--- config.mk ---
export PLATFORM = ihp-sg13g2
export DESIGN_NAME = pcq_ram_seq
export DESIGN_NICKNAME = d
export VERILOG_FILES = /design/src/rtl/pcq_ram_seq.sv
export SDC_FILE = /design/constraint.sdc
export NUM_CORES = 1
export LEC_CHECK = 0
export ABC_AREA = 1
export BUFFER_PORTS_ARGS = -buffer_cell sg13g2_buf_2
export CAP_MARGIN = 0
export CORE_UTILIZATION = 45
export CTS_CLUSTER_DIAMETER = 50
export DETAILED_ROUTE_END_ITERATION = 10
export PLACE_DENSITY_LB_ADDON = 0.05
export SYNTH_ARGS = -nofsm -noshare
export SYNTH_HDL_FRONTEND = slang
export SYNTH_SLANG_ARGS = --single-unit
export TNS_END_PERCENT = 30
--- constraint.sdc ---
create_clock -name nclk -period 0.97 [get_ports nclk]
set_input_delay 0 -clock nclk [delete_from_list [all_inputs] [get_ports nclk]]
set_output_delay 0 -clock nclk [all_outputs]
set_load 0.01 [all_outputs]
--- src/rtl/pcq_ram_seq.sv ---
// Pervasive-side RAM sequencer: accepts one RAM command, issues it to the IU RAM-insert stage,
// then waits for completion, abort, flush limit or timeout and reports the outcome.
module pcq_ram_seq #(
    parameter int THREADS     = 2,
    parameter int TMO_WIDTH   = 10,
    parameter int TMO_LIMIT   = 1023,
    parameter int FLUSH_WIDTH = 4
) (
    input  logic                   nclk,
    input  logic                   rst_b,
    input  logic                   cmd_val,
    input  logic [31:0]            cmd_instr,
    input  logic [3:0]             cmd_ext,
    input  logic [THREADS-1:0]     cmd_thread,
    input  logic                   cmd_abort,
    output logic                   cmd_ack,
    output logic [31:0]            pc_iu_ram_instr,
    output logic [3:0]             pc_iu_ram_instr_ext,
    output logic                   pc_iu_ram_issue,
    output logic [THREADS-1:0]     pc_iu_ram_active,
    input  logic                   iu_pc_ram_done,
    input  logic [THREADS-1:0]     cp_flush,
    output logic                   ram_busy,
    output logic                   ram_done,
    output logic [1:0]             ram_err,
    output logic [FLUSH_WIDTH-1:0] ram_flush_cnt,
    output logic [1:0]             ram_state
);

    localparam logic [1:0] S_IDLE  = 2'd0;
    localparam logic [1:0] S_ISSUE = 2'd1;
    localparam logic [1:0] S_WAIT  = 2'd2;
    localparam logic [1:0] S_DONE  = 2'd3;

    localparam logic [1:0] ERR_OK    = 2'b00;
    localparam logic [1:0] ERR_TMO   = 2'b01;
    localparam logic [1:0] ERR_FLUSH = 2'b10;
    localparam logic [1:0] ERR_ABORT = 2'b11;

    localparam logic [FLUSH_WIDTH-1:0] FLUSH_LIMIT = '1;
    localparam logic [TMO_WIDTH-1:0]   TMO_LAST    = TMO_WIDTH'(TMO_LIMIT - 1);

    // Handshake: cmd_ack is a combinational accept, only in IDLE with cmd_val and a one-hot
    // cmd_thread; the command is consumed on the clock edge where cmd_ack is high. A request
    // made while busy is simply not acked and must be retried by the requester.

    logic [1:0]             state;
    logic [THREADS-1:0]     thread_mask;
    logic [TMO_WIDTH-1:0]   tmo_cnt;
    logic                   thread_onehot;
    logic                   flush_hit;
    logic [FLUSH_WIDTH-1:0] flush_inc;
    logic                   wait_exit;
    logic [1:0]             wait_err;

    always_comb begin
        thread_onehot = (cmd_thread != '0) && ((cmd_thread & (cmd_thread - 1'b1)) == '0);
        cmd_ack       = (state == S_IDLE) && cmd_val && thread_onehot;
        flush_hit     = |(cp_flush & thread_mask);
        flush_inc     = (ram_flush_cnt == FLUSH_LIMIT) ? ram_flush_cnt : ram_flush_cnt + 1'b1;
    end

    // WAIT exit priority: IU done > abort > flush limit > timeout.
    always_comb begin
        wait_exit = 1'b1;
        wait_err  = ERR_OK;
        if (iu_pc_ram_done) begin
            wait_err = ERR_OK;
        end else if (cmd_abort) begin
            wait_err = ERR_ABORT;
        end else if (flush_hit && (flush_inc == FLUSH_LIMIT)) begin
            wait_err = ERR_FLUSH;
        end else if (tmo_cnt == TMO_LAST) begin
            wait_err = ERR_TMO;
        end else begin
            wait_exit = 1'b0;
        end
    end

    assign ram_state = state;

    always_ff @(posedge nclk or negedge rst_b) begin
        if (!rst_b) begin
            state               <= S_IDLE;
            thread_mask         <= '0;
            tmo_cnt             <= '0;
            pc_iu_ram_instr     <= '0;
            pc_iu_ram_instr_ext <= '0;
            pc_iu_ram_issue     <= 1'b0;
            pc_iu_ram_active    <= '0;
            ram_busy            <= 1'b0;
            ram_done            <= 1'b0;
            ram_err             <= ERR_OK;
            ram_flush_cnt       <= '0;
        end else begin
            case (state)
                S_IDLE: begin
                    if (cmd_ack) begin
                        pc_iu_ram_instr     <= cmd_instr;
                        pc_iu_ram_instr_ext <= cmd_ext;
                        thread_mask         <= cmd_thread;
                        ram_err             <= ERR_OK;
                        ram_flush_cnt       <= '0;
                        tmo_cnt             <= '0;
                        pc_iu_ram_issue     <= 1'b1;
                        pc_iu_ram_active    <= cmd_thread;
                        ram_busy            <= 1'b1;
                        state               <= S_ISSUE;
                    end
                end
                S_ISSUE: begin
                    pc_iu_ram_issue <= 1'b0;
                    if (flush_hit) begin
                        ram_flush_cnt <= flush_inc;
                    end
                    state <= S_WAIT;
                end
                S_WAIT: begin
                    tmo_cnt <= tmo_cnt + 1'b1;
                    if (flush_hit) begin
                        ram_flush_cnt <= flush_inc;
                    end
                    if (wait_exit) begin
                        ram_err          <= wait_err;
                        ram_done         <= 1'b1;
                        pc_iu_ram_active <= '0;
                        state            <= S_DONE;
                    end
                end
                default: begin
                    ram_done <= 1'b0;
                    ram_busy <= 1'b0;
                    state    <= S_IDLE;
                end
            endcase
        end
    end

endmodule

## Word-level counts from Yosys, hierarchy flattened

Index checks and enable logic that the tools add are counted.

- Reductions and logical operators: 21
- Multiplexer cells: 28
- Bitwise logic cells: 4
- Equality and inequality tests: 8
- $add $sub $neg: 3

Operators with widths:

| kind | count |
|---|---|
| case mux 10 bit (2 select lines) | 1 |
| 2-to-1 mux 2 bit | 9 |
| 2-to-1 mux 4 bit | 3 |
| AND reduction 2 bit | 6 |
| adder 10 x 1 -> 10 bit (second input constant) | 1 |
| == test 10 bit (second input constant) | 1 |
| 2-to-1 mux 10 bit | 1 |
| == test 4 bit (second input constant) | 2 |
| case mux 2 bit (2 select lines) | 2 |
| case mux 4 bit (2 select lines) | 1 |
| nonzero test 2 bit | 4 |
| 2-to-1 mux 1 bit | 7 |
| case mux 1 bit (2 select lines) | 3 |
| case mux 2 bit (3 select lines) | 1 |
| AND reduction 3 bit | 2 |
| OR reduction 2 bit | 3 |
| adder 4 x 1 -> 4 bit (second input constant) | 1 |
| bitwise AND 2 bit | 2 |
| logical AND 1 bit | 4 |
| zero test 2 bit | 2 |
| != test 2 bit (second input constant) | 2 |
| == test 2 x 1 -> 1 bit (second input constant) | 1 |
| == test 2 bit (second input constant) | 1 |
| != test 2 x 1 -> 1 bit (second input constant) | 1 |
| other kinds (2) | 3 |

- Bits of input ports: 45
- Logic and storage cells: 75
- Bits in registers: 61

## Longest topological paths before layout

Gate-level depths: netlist of the first run.

- Depth in word-level cells: 9
- Gate-level depth with buffers: 10

## Worst setup path before layout of the first run

No wires, ideal clock.

- Kind: register -> register
- Start point: register state[1], in the netlist ram_state[1]
- End point: register pc_iu_ram_active[0]
- Slack: 0.072 ns
- Cell stages (with the launch flop): 8
- Arrival time: 0.780 ns
- Data required time: 0.852 ns
- Path through: dfrbpq_1 > nand2_2 > nor2_2 > nor2b_1 > nand2_1 > nand2_2 > nand2_1 > nand2_1

- Word-level cells in the longest chain between the ends: 5

RTL lines:

| what | RTL line | RTL |
|---|---|---|
| start: declaration | 47 | `logic [1:0] state;` |
| start signal: assignment | 84 | `state <= S_IDLE;` |
| start signal: assignment | 108 | `state <= S_ISSUE;` |
| start signal: assignment | 116 | `state <= S_WAIT;` |
| zero test 2 bit | 58, 96 |  |
| logical AND 1 bit (2 in a row) | 58 | `cmd_ack = (state == S_IDLE) && cmd_val && thread_onehot;` |
| != test 2 bit (no source line) | -- |  |
| AND reduction 3 bit (no source line) | -- |  |
| end signal: assignment | 106 | `pc_iu_ram_active <= cmd_thread;` |
| end: declaration | 20 | `output logic [THREADS-1:0] pc_iu_ram_active,` |

Several ways; a longest one is shown, not always the timed one.
A chain may end at the register's enable or synchronous reset.

## Worst setup path in the final report of the first run

- Start point: register state[1], in the netlist ram_state[1]
- End point: register pc_iu_ram_instr_ext[0]

- Word-level cells in the longest chain between the ends: 4

RTL lines:

| what | RTL line | RTL |
|---|---|---|
| zero test 2 bit (*) | 58, 96 |  |
| logical AND 1 bit (2 in a row) | 58 |  |
| AND reduction 2 bit (no source line) (*) | -- |  |
| end signal: assignment | 100 | `pc_iu_ram_instr_ext <= cmd_ext;` |
| end: declaration | 18 | `output logic [3:0] pc_iu_ram_instr_ext,` |

Every way passes the cells marked *; elsewhere a longest branch is shown, timed or not.

==> summary.md, run 1 <==
| Metric | Value |
|---|---|
| Status | `complete, but fails checks` |
| Failing checks | `max-fanout violations, negative setup slack` |
| Router iterations before antenna repair | `4` |
| Sinks on Clock Net | `61` |
| Setup CP Type | `reg2reg` |
| FF+latch count, synth | `61` |
| Worst slew pin tran | `0.242 ns` |
| Sequential share of power | `0.528` |
| Hold Path Class | `in2reg` |
| CTS root buffer | `buf_4` |
| Top cell type by total area after synthesis | `dfrbpq_1` |
| Final worst slack | `-0.0136 ns` |
| Clk slew on worst S/H paths | `0.03 ns` |
| All-Layer GR Usage | `0.0744` |
| Final Max Slew Viols | `0` |
| Mapped cell area | `0.00473 mm2` |
| N_diodes | `0` |
| Die Span X | `138 um` |
| Critical R2R Launch | `ram_state[1]` |
| Endpoints failing setup | `9` |
| Drt total wl | `10000 um` |
| Area grow syn2layout | `52.0%` |
| Ports | `95` |
| Fin area | `0.00719 mm2` |
| Worst setup SP type | `register` |
| Setup WS pre-CTS | `0.00661 ns` |
| Int Pwr | `8.00 mW` |
| Power Dens Cells | `1450 mW/mm2` |
| Max-fanout violation count | `1` |
| Setup slack on the worst flop-to-flop path | `-0.01 ns` |
| Chip Height | `138 um` |
| Nets | `470` |
| Final HPWL DP | `7020 um` |
| H-tree levels | `4` |
| Synthesized instance count | `223` |
| Row cnt | `26` |
| Clock Skew | `0.00366 ns` |
| Max Fclk | `1020 MHz` |
| I/O Buffers | `94` |
| Unrepaired setup endpoints after global routing | `true` |
| Vias in the first global route | `2380` |
| Rel. slew slack | `0.903` |
| DRC marker count from the first detailed-route iteration | `106` |
| Distinct cells, synth | `24` |
| Die ar. | `0.0189 mm2` |
| Worst Path Arrival | `1.19 ns` |
| Post-DP Area | `0.00589 mm2` |
| Hold path depth | `7` |
| Synth top area share | `0.631` |
| Net Sw Frac | `0.235` |
| Final worst path period need | `0.984 ns` |
| RePlAce Congestion | `0.566` |
| Logic gate share of total power | `0.287` |
| # placed instances | `355` |
| Clock Latency Late Sink | `0.33 ns` |
| Pin count of the biggest net entering global routing | `17` |
| CTS tree | `built` |
| Final Hold Vio Count | `0` |
| FF-to-FF End | `pc_iu_ram_instr_ext[0]` |
| Synth warnings | `1` |
| Grt total ovfl | `0` |
| DRC Markers | `0` |
| CP Max Fanout | `8` |
| Antenna violations before repair | `0` |
| Routed vias | `2140` |
| Synth area leaders | `dfrbpq_1, mux2_1, nand2_1` |
| Worst setup path startpoint | `ram_state[1]` |
| Switch Pwr | `2.46 mW` |
| Endpoint class of the critical path | `register` |
| Synth Area per Inst | `21.2 um2` |
| Tapcells | `0` |
| Peak VDD IR | `15.1 mV` |
| Non-filler cells, final | `426` |
| Worst reg-to-reg path cell count | `8` |
| Sequential area share after synthesis | `0.631` |
| Initial Util | `0.471` |
| First-pass GRT wire length | `15700 um` |
| Cts bufs inserted | `17` |
| WP data required | `1.18 ns` |
| Leakage | `245 nW` |
| Routed WL per cell | `23.5 um` |
| Worst Hold Launch | `cp_flush[0]` |
| Post-route ant nets | `0` |
| Via density per instance | `5.02` |
| Bufs on Longest Clock Path | `2` |
| Fraction of layout cells with a size suffix above 1 | `0.366` |
| Clock share of power | `0.185` |
| Worst Setup EP | `pc_iu_ram_instr_ext[0]` |
| Final Cycle Share | `1.01` |
| Core box area | `0.0100 mm2` |
| Net count after synthesis | `268` |
| Max-Cap Viols | `0` |
[flip-flops by register name, indices dropped and copies added (netlist names)]
name	count
tmo_cnt	10
pc_iu_ram_active	2
ram_busy	1
pc_iu_ram_instr	32
thread_mask	2
ram_state	2
ram_err	2
pc_iu_ram_instr_ext	4
ram_flush_cnt	4
pc_iu_ram_issue	1
ram_done	1
[cells in the mapped netlist]
master,count
dfrbpq_1,61
nand2_1,41
mux2_1,37
inv_1,16
o21ai_1,13
a21oi_1,10
nor2_1,7
nand2_2,5
nand3_1,5
buf_4,4
nor2b_1,4
inv_2,3
nor3_1,3
nand2b_1,2
nor2_2,2
nor2b_2,2
a21o_1,1
buf_8,1
inv_8,1
nand2b_2,1
nand3b_1,1
nand4_1,1
xnor2_1,1
xor2_1,1
[kinds of logic after synthesis]
kind of cell           synth area share
XOR/XNOR                        0.00613
multiplexers                      0.142
AO/OA/AOI/OAI                    0.0468
buffers and inverters            0.0441
AND/OR/NAND/NOR                   0.130
flip-flops                        0.631
[timing repair]
action / in CTS / in global routing
gates resized for setup: 10 / 20
cloned: 0 / 0
setup buffers: 9 / 1
hold buffers: 41 / 0
endpoints found under the setup margin: 7 / 54
pin swaps: 1 / 0
hold endpoints to repair: 43 / 0
[layout by cell type, fill, tap and decap left out]
| master | n |
|---|---|
| buf_4 | 2 |
| dfrbpq_1 | 59 |
| nand2_1 | 34 |
| nand4_1 | 1 |
| nor2_2 | 4 |
| a21o_1 | 1 |
| xnor2_1 | 1 |
| a21oi_1 | 10 |
| o21ai_1 | 13 |
| inv_1 | 18 |
| nor2_1 | 5 |
| nand2b_1 | 2 |
| buf_2 | 101 |
| inv_2 | 3 |
| nand2b_2 | 1 |
| dlygate4sd3_1 | 41 |
| nor2b_2 | 3 |
| nand3b_1 | 1 |
| nor3_2 | 1 |
| inv_8 | 2 |
| nor3_1 | 2 |
| buf_1 | 36 |
| nand2_2 | 12 |
| buf_8 | 25 |
| xor2_1 | 1 |
| nand3_1 | 5 |
| dfrbpq_2 | 2 |
| nor2b_1 | 3 |
| mux2_1 | 37 |
[power groups by stage]
stage	registers, mW	clock network [mW]	logic, mW
final	5.52	1.94	3.00
after global routing	5.62	2.09	3.27
after global placement	5.54	0	2.66
after CTS	5.51	1.98	2.90
after floorplan	5.68	0	1.21
after detailed placement	5.53	0	2.70
[layout make-up]
type / instances / area (um2)
Timing Repair Buffer: 188 / 2070
Sequential cell: 61 / 2990
Multi-Input combinational cell: 137 / 1580
Fill cell: 453 / 2850
Clock inverter: 3 / 16.3
Inverter: 20 / 140
Clock buffer: 17 / 392
[layer usage]
metal   wire length, um  GRT usage  up-vias
Metal3             4140      0.111       14
Metal2             5810      0.197      931
Metal5                0          0        -
Metal1                -          -     1195
Metal4               79          0        0
[worst min-delay path by stage]
stage,endpoint,slack [ns]
2_1_floorplan,pc_iu_ram_active[0],0.1
3_3_place_gp,pc_iu_ram_instr[18],0.19
3_5_place_dp,pc_iu_ram_instr[26],0.19
4_1_cts,ram_err[1],0.09
5_1_grt,ram_err[1],0.14
6_report,ram_err[1],0.10
[metrics by stage]
stage	util	total power [mW]	TNS, ns	hold WS [ns]
global route	0.716	11.0	-1.92	0.142
floorplan	-	6.89	0	0.0970
CTS	0.705	10.4	-0.00913	0.0885
finish	0.716	10.5	-0.0611	0.102
detailed placement	0.586	8.24	0	0.194
global placement	0.586	8.20	0	0.192
[worst max-delay path: stages, from the launching register on]
cell and delay [ns]:
dfrbpq_2 0.19, inv_2 0.04, nand2_2 0.06, nor2b_2 0.05, nand2_2 0.06, buf_8 0.09
buf_2 0.12, buf_8 0.11, mux2_1 0.13
No activity file was read; power rests on OpenSTA's default activity.
==> run 2: changes to the inputs <==
- CORE_UTILIZATION: 45 -> 35
- SETUP_SLACK_MARGIN: default -> 0.1
==> run 2 against run 1 <==
  * The run still ends with max-fanout violations, negative setup slack unresolved
  * Worst setup slack lost 0.033 ns
  * Count of clock-buffer cells in the layout grew 12
  * Critical path type unchanged
  * Clock skew grew 0.00052 ns
  * First-iteration DRC count shrank 38%
  * Final cell count grew 3.8%
  * Combinational power grew 4%
  * Sequential power is essentially flat
  * Sequential share of layout area shrank 0.95 points
==> summary.md, run 2 (synthesis results as in run 1) <==
| Metric | Value |
|---|---|
| Clk slew on worst S/H paths | `0.03 ns` |
| Worst Path Arrival | `1.23 ns` |
| Nets | `474` |
| Final worst slack | `-0.0461 ns` |
| Sequential share of power | `0.510` |
| WP data required | `1.19 ns` |
| N_diodes | `0` |
| Routed vias | `2212` |
| All-Layer GR Usage | `0.0633` |
| Grt total ovfl | `0` |
| Failing checks | `max-fanout violations, negative setup slack` |
| Clock Skew | `0.00418 ns` |
| Biggest regs | `pc_iu_ram_instr (32), tmo_cnt (10)` |
| Max-Cap Viols | `0` |
| Tapcells | `0` |
| Routed WL per cell | `23.4 um` |
| Final Hold Vio Count | `0` |
| I/O Buffers | `94` |
| Drt total wl | `10300 um` |
| Final Cycle Share | `1.05` |
| Worst slew pin tran | `0.230 ns` |
| CTS root buffer | `buf_4` |
| First-pass GRT wire length | `16100 um` |
| Endpoint class of the critical path | `register` |
| Worst setup SP type | `register` |
| Leakage | `422 nW` |
| Final Max Slew Viols | `0` |
| Chip Height | `151 um` |
| Die Span X | `151 um` |
| # placed instances | `349` |
| Max reg flops | `32` |
| Logic gate share of total power | `0.291` |
| Endpoints failing setup | `8` |
| Vias in the first global route | `2461` |
| Rel. slew slack | `0.908` |
| Core box area | `0.0131 mm2` |
| Power Dens Cells | `1460 mW/mm2` |
| Area grow syn2layout | `55.7%` |
| DRC marker count from the first detailed-route iteration | `66` |
| Int Pwr | `8.24 mW` |
| CTS tree | `built` |
| Row cnt | `30` |
| Setup TNS | `-0.145 ns` |
| Clock Latency Late Sink | `0.33 ns` |
| Peak VDD IR | `13.6 mV` |
| Most frequent cells in the layout | `buf_2, dfrbpq_1, buf_1` |
| Clock share of power | `0.199` |
| Max Fclk | `984 MHz` |
| Setup WS pre-CTS | `0.00706 ns` |
| Router iterations before antenna repair | `4` |
| Status | `complete, but fails checks` |
| Filler cells | `710` |
| CP Max Fanout | `2` |
| Final worst path period need | `1.02 ns` |
| Bufs on Longest Clock Path | `2` |
| Initial Util | `0.361` |
| Setup CP Type | `reg2reg` |
| Ports | `95` |
| Most common cell after layout, fill and taps aside | `buf_2` |
| Via density per instance | `5.00` |
| WHS | `0.0578 ns` |
| Fraction of layout cells with a size suffix above 1 | `0.371` |
| Hold Path Class | `in2reg` |
| Core Util, Final | `0.562` |
| Final HPWL DP | `7180 um` |
| Non-filler cells, final | `442` |
| Antenna violations before repair | `0` |
| DRC Markers | `0` |
| Unrepaired setup endpoints after global routing | `true` |
| Top reg by flops | `pc_iu_ram_instr` |
| Cts bufs inserted | `17` |
| Net Sw Frac | `0.235` |
| Sinks on Clock Net | `61` |
| Post-route ant nets | `0` |
| RePlAce Congestion | `0.558` |
| Pin count of the biggest net entering global routing | `17` |
| Max-fanout violation count | `1` |
| Die ar. | `0.0229 mm2` |
| Switch Pwr | `2.53 mW` |
| H-tree levels | `4` |
## run 2: cell types whose count changed in the layout (fill, tap and decap cells not counted), sizes merged
cell and change:
buf +16
## run 2: repair_timing
action,CTS,global route
endpoints found under the setup margin,51,61
resized for setup,14,25
endpoints found under the hold margin,44,0
pin swaps,3,2
hold buffers,41,0
setup buffers,17,3
## run 2: stage by stage
stage | instance area, um2 | power [mW]
floorplan | 4740 | 6.90
global placement | 5840 | 8.20
detailed placement | 5840 | 8.21
CTS | 7200 | 10.7
global route | 7370 | 11.4
finish | 7370 | 10.8
## run 2: path summary, 6_finish.rpt
path                              start            endpoint  slack [ns]  cells after the start
setup / recovery           ram_state[0]    ram_flush_cnt[1]       -0.05                     11
hold / removal                  cmd_val            ram_busy        0.06                      5
setup reg to reg           ram_state[0]    ram_flush_cnt[1]       -0.05                     11
hold reg to reg                ram_done            ram_done        0.28                      2
max in group asynchronous         rst_b  pc_iu_ram_instr[5]        0.31                      4
min in group asynchronous         rst_b          tmo_cnt[1]        0.30                      2
## run 2: critical path, stage by stage, from the launching register on
cell and delay [ns]:
dfrbpq_2 0.21, inv_8 0.03, nand2_2 0.04, buf_1 0.07
buf_1 0.06, buf_1 0.06, buf_1 0.07, buf_1 0.07
buf_2 0.07, o21ai_1 0.05, a21oi_1 0.07, mux2_1 0.10
## run 2: area by class of cell
| cell class | count | area [um2] | area share |
|---|---|---|---|
| timing repair buffer | 192 | 2160 | 0.293 |
| clock inverter | 3 | 16.3 | 0.00222 |
| clock buffer | 29 | 479 | 0.0650 |
| inverter | 20 | 140 | 0.0190 |
| sequential | 61 | 3000 | 0.406 |
| multi-input combinational | 137 | 1580 | 0.215 |
## run 2: power by group through the flow
stage,Clock (mW),Combinational [mW],Sequential [mW]
final,2.14,3.13,5.50
after global routing,2.32,3.43,5.62
after CTS,2.20,2.98,5.51
after detailed placement,0,2.68,5.52
after global placement,0,2.66,5.54
after floorplan,0,1.21,5.70
## run 2: per-layer routing
metal,track usage,wire (um)
Metal5,0,0
Metal4,0,54
Metal3,0.0990,4350
Metal2,0.162,5940
==> run 3: changes to the inputs <==
- CORE_UTILIZATION: 35 -> 51
- PLACE_DENSITY: default -> 0.92
- PLACE_DENSITY_LB_ADDON: 0.05 -> default
==> run 3 against run 2 <==
  * The flow still finishes with violations (max-fanout violations, negative setup slack)
  * Sequential share of layout area shrank 1.3 points
  * Register-to-register slack lost 0.06 ns
  * Hold slack improved by 0.050 ns
  * Critical path depth down 2
  * Sequential power increased by 3%
  * Combinational power up 12%
  * Routed wire length up 38%
  * First-iteration DRC count grew to 4.0 times the previous value
  * Sequential cell count unchanged
  * Worst setup slack worse by 0.064 ns
  * Maximum frequency is 5.9% lower
  * Critical path type unchanged
==> summary.md, run 3 (synthesis results as in run 1) <==
| Metric | Value |
|---|---|
| First-pass GRT wire length | `19800 um` |
| Rel. slew slack | `0.913` |
| Unrepaired setup endpoints after global routing | `true` |
| Biggest regs | `pc_iu_ram_instr (32), tmo_cnt (10)` |
| Routed WL per cell | `31.5 um` |
| RePlAce Congestion | `0.535` |
| Area occupied by registers | `0.00301 mm2` |
| DRC Markers | `0` |
| Endpoint class of the critical path | `register` |
| Switch Pwr | `3.01 mW` |
| Hold path depth | `7` |
| Area grow syn2layout | `61.7%` |
| Sequential share of power | `0.500` |
| Hold Path Class | `in2reg` |
| Bufs on Longest Clock Path | `2` |
| Drt total wl | `14200 um` |
| Hold EP | `ram_err[1]` |
| Max Fclk | `926 MHz` |
| Routed vias | `2668` |
| Clk slew on worst S/H paths | `0.03 ns` |
| Via density per instance | `5.89` |
| Die ar. | `0.0173 mm2` |
| Final worst path period need | `1.08 ns` |
| N_diodes | `0` |
| Worst setup path startpoint | `ram_state[1]` |
| Critical R2R Launch | `ram_state[1]` |
| Filler cells | `253` |
| Max reg flops | `32` |
| Endpoints failing setup | `46` |
| Failing checks | `max-fanout violations, negative setup slack` |
| Post-DP Area | `0.00583 mm2` |
| DRC marker count from the first detailed-route iteration | `261` |
| Nets | `487` |
| H-tree levels | `4` |
| Non-filler cells, final | `453` |
| Final worst slack | `-0.110 ns` |
| CTS root buffer | `buf_4` |
| Worst slew pin tran | `0.219 ns` |
| Final HPWL DP | `7580 um` |
| FF-to-FF End | `tmo_cnt[6]` |
| Setup slack on the worst flop-to-flop path | `-0.11 ns` |
| Sinks on Clock Net | `61` |
| Setup CP Type | `reg2reg` |
| Logic gate share of total power | `0.309` |
| WP data required | `1.16 ns` |
| CTS tree | `built` |
| Power Dens Cells | `1480 mW/mm2` |
| Pwr Total | `11.4 mW` |
| Net Sw Frac | `0.265` |
| Pin count of the biggest net entering global routing | `17` |
| Area occupied by multi-input gates | `0.00163 mm2` |
| Worst Path Arrival | `1.27 ns` |
| Router iterations before antenna repair | `4` |
| Clock share of power | `0.191` |
| Core box area | `0.00907 mm2` |
| Int Pwr | `8.34 mW` |
| Grt total ovfl | `0` |
| Top reg by flops | `pc_iu_ram_instr` |
| Row cnt | `25` |
| Die Span X | `131 um` |
| Peak VDD IR | `15.3 mV` |
| Ports | `95` |
| Final Hold Vio Count | `0` |
| Fraction of layout cells with a size suffix above 1 | `0.411` |
| Most common cell after layout, fill and taps aside | `buf_2` |
| Worst reg-to-reg path cell count | `9` |
| Chip Height | `131 um` |
| Clock Skew | `0.00565 ns` |
| Status | `complete, but fails checks` |
| # placed instances | `343` |
| Max-Cap Viols | `0` |
| All-Layer GR Usage | `0.108` |
| Vias in the first global route | `2631` |
| Final Cycle Share | `1.11` |
| Final Max Slew Viols | `0` |
| Leakage | `182 nW` |
| Tapcells | `0` |
| Cts bufs inserted | `17` |
| Most frequent cells in the layout | `buf_2, buf_1, dfrbpq_1` |
| Initial Util | `0.522` |
| I/O Buffers | `94` |
| CP Max Fanout | `7` |
| Clock Latency Late Sink | `0.33 ns` |
| Post-route ant nets | `0` |
| Fin area | `0.00765 mm2` |
| Worst Hold Launch | `cp_flush[0]` |
| Setup WS pre-CTS | `-0.0305 ns` |
| Max-fanout violation count | `1` |
| WHS | `0.108 ns` |
| Worst setup SP type | `register` |
| Antenna violations before repair | `0` |
## run 3: cell types whose count changed in the layout (fill, tap and decap cells not counted), moves of 5 or more
cell | before | now
buf_16 | 1 | 6
nand2_1 | 36 | 24
buf_1 | 46 | 56
nand2_2 | 10 | 22
dfrbpq_1 | 57 | 50
dfrbpq_2 | 4 | 11
## run 3: power by group through the flow
stage,registers (mW),clock network [mW],logic [mW]
4_1_cts,5.57,2.14,3.07
5_1_grt,5.75,2.31,3.78
3_3_place_gp,5.53,0,2.59
3_5_place_dp,5.57,0,2.69
6_report,5.67,2.17,3.51
2_1_floorplan,5.70,0,1.21
## run 3: critical path, cell delays in order (launching register included)
cell	delay [ns]
dfrbpq_2	0.21
inv_4	0.04
nand2_2	0.04
nor2b_2	0.04
nand2_2	0.06
buf_2	0.10
nand2_2	0.13
buf_1	0.11
buf_2	0.09
o21ai_1	0.12
## run 3: worst max path at each step
| stage | end | slack [ns] | cells past startpoint |
|---|---|---|---|
| 2_1_floorplan | tmo_cnt[9] | 0.10 | 6 |
| 3_3_place_gp | ram_flush_cnt[2] | 0.005 | 9 |
| 3_5_place_dp | ram_flush_cnt[2] | -0.03 | 9 |
| 4_1_cts | pc_iu_ram_instr[0] | 0.03 | 8 |
| 5_1_grt | tmo_cnt[6] | -0.19 | 9 |
| 6_report | tmo_cnt[6] | -0.11 | 9 |
## run 3: metrics by stage
stage                      util  setup TNS [ns]
after CTS                 0.810               0
after global routing      0.844           -4.29
final                     0.844           -1.52
after detailed placement  0.642         -0.0542
after global placement    0.642               0
after floorplan               -               0
## run 3: what timing repair did
item / CTS / global route
gates cloned: 0 / 0
endpoints found under the hold margin: 44 / 0
endpoints found under the setup margin: 55 / 61
gates resized for setup: 20 / 37
pin swaps: 9 / 16
setup buffers: 25 / 14
hold buffers: 41 / 0
## run 3: final cells by class
cell class / count / share of cell area
Sequential cell: 61 / 0.393
Timing Repair Buffer: 205 / 0.312
Clock buffer: 27 / 0.0607
Clock inverter: 3 / 0.00213
Multi-Input combinational cell: 137 / 0.213
Inverter: 20 / 0.0190
## run 3: routing by layer
metal | track usage | up-vias | wire length, um
Metal1 | - | 1243 | -
Metal2 | 0.301 | 1257 | 7700
Metal3 | 0.134 | 164 | 4950
Metal4 | 0.0202 | 4 | 1570
Metal5 | 0 | - | 26
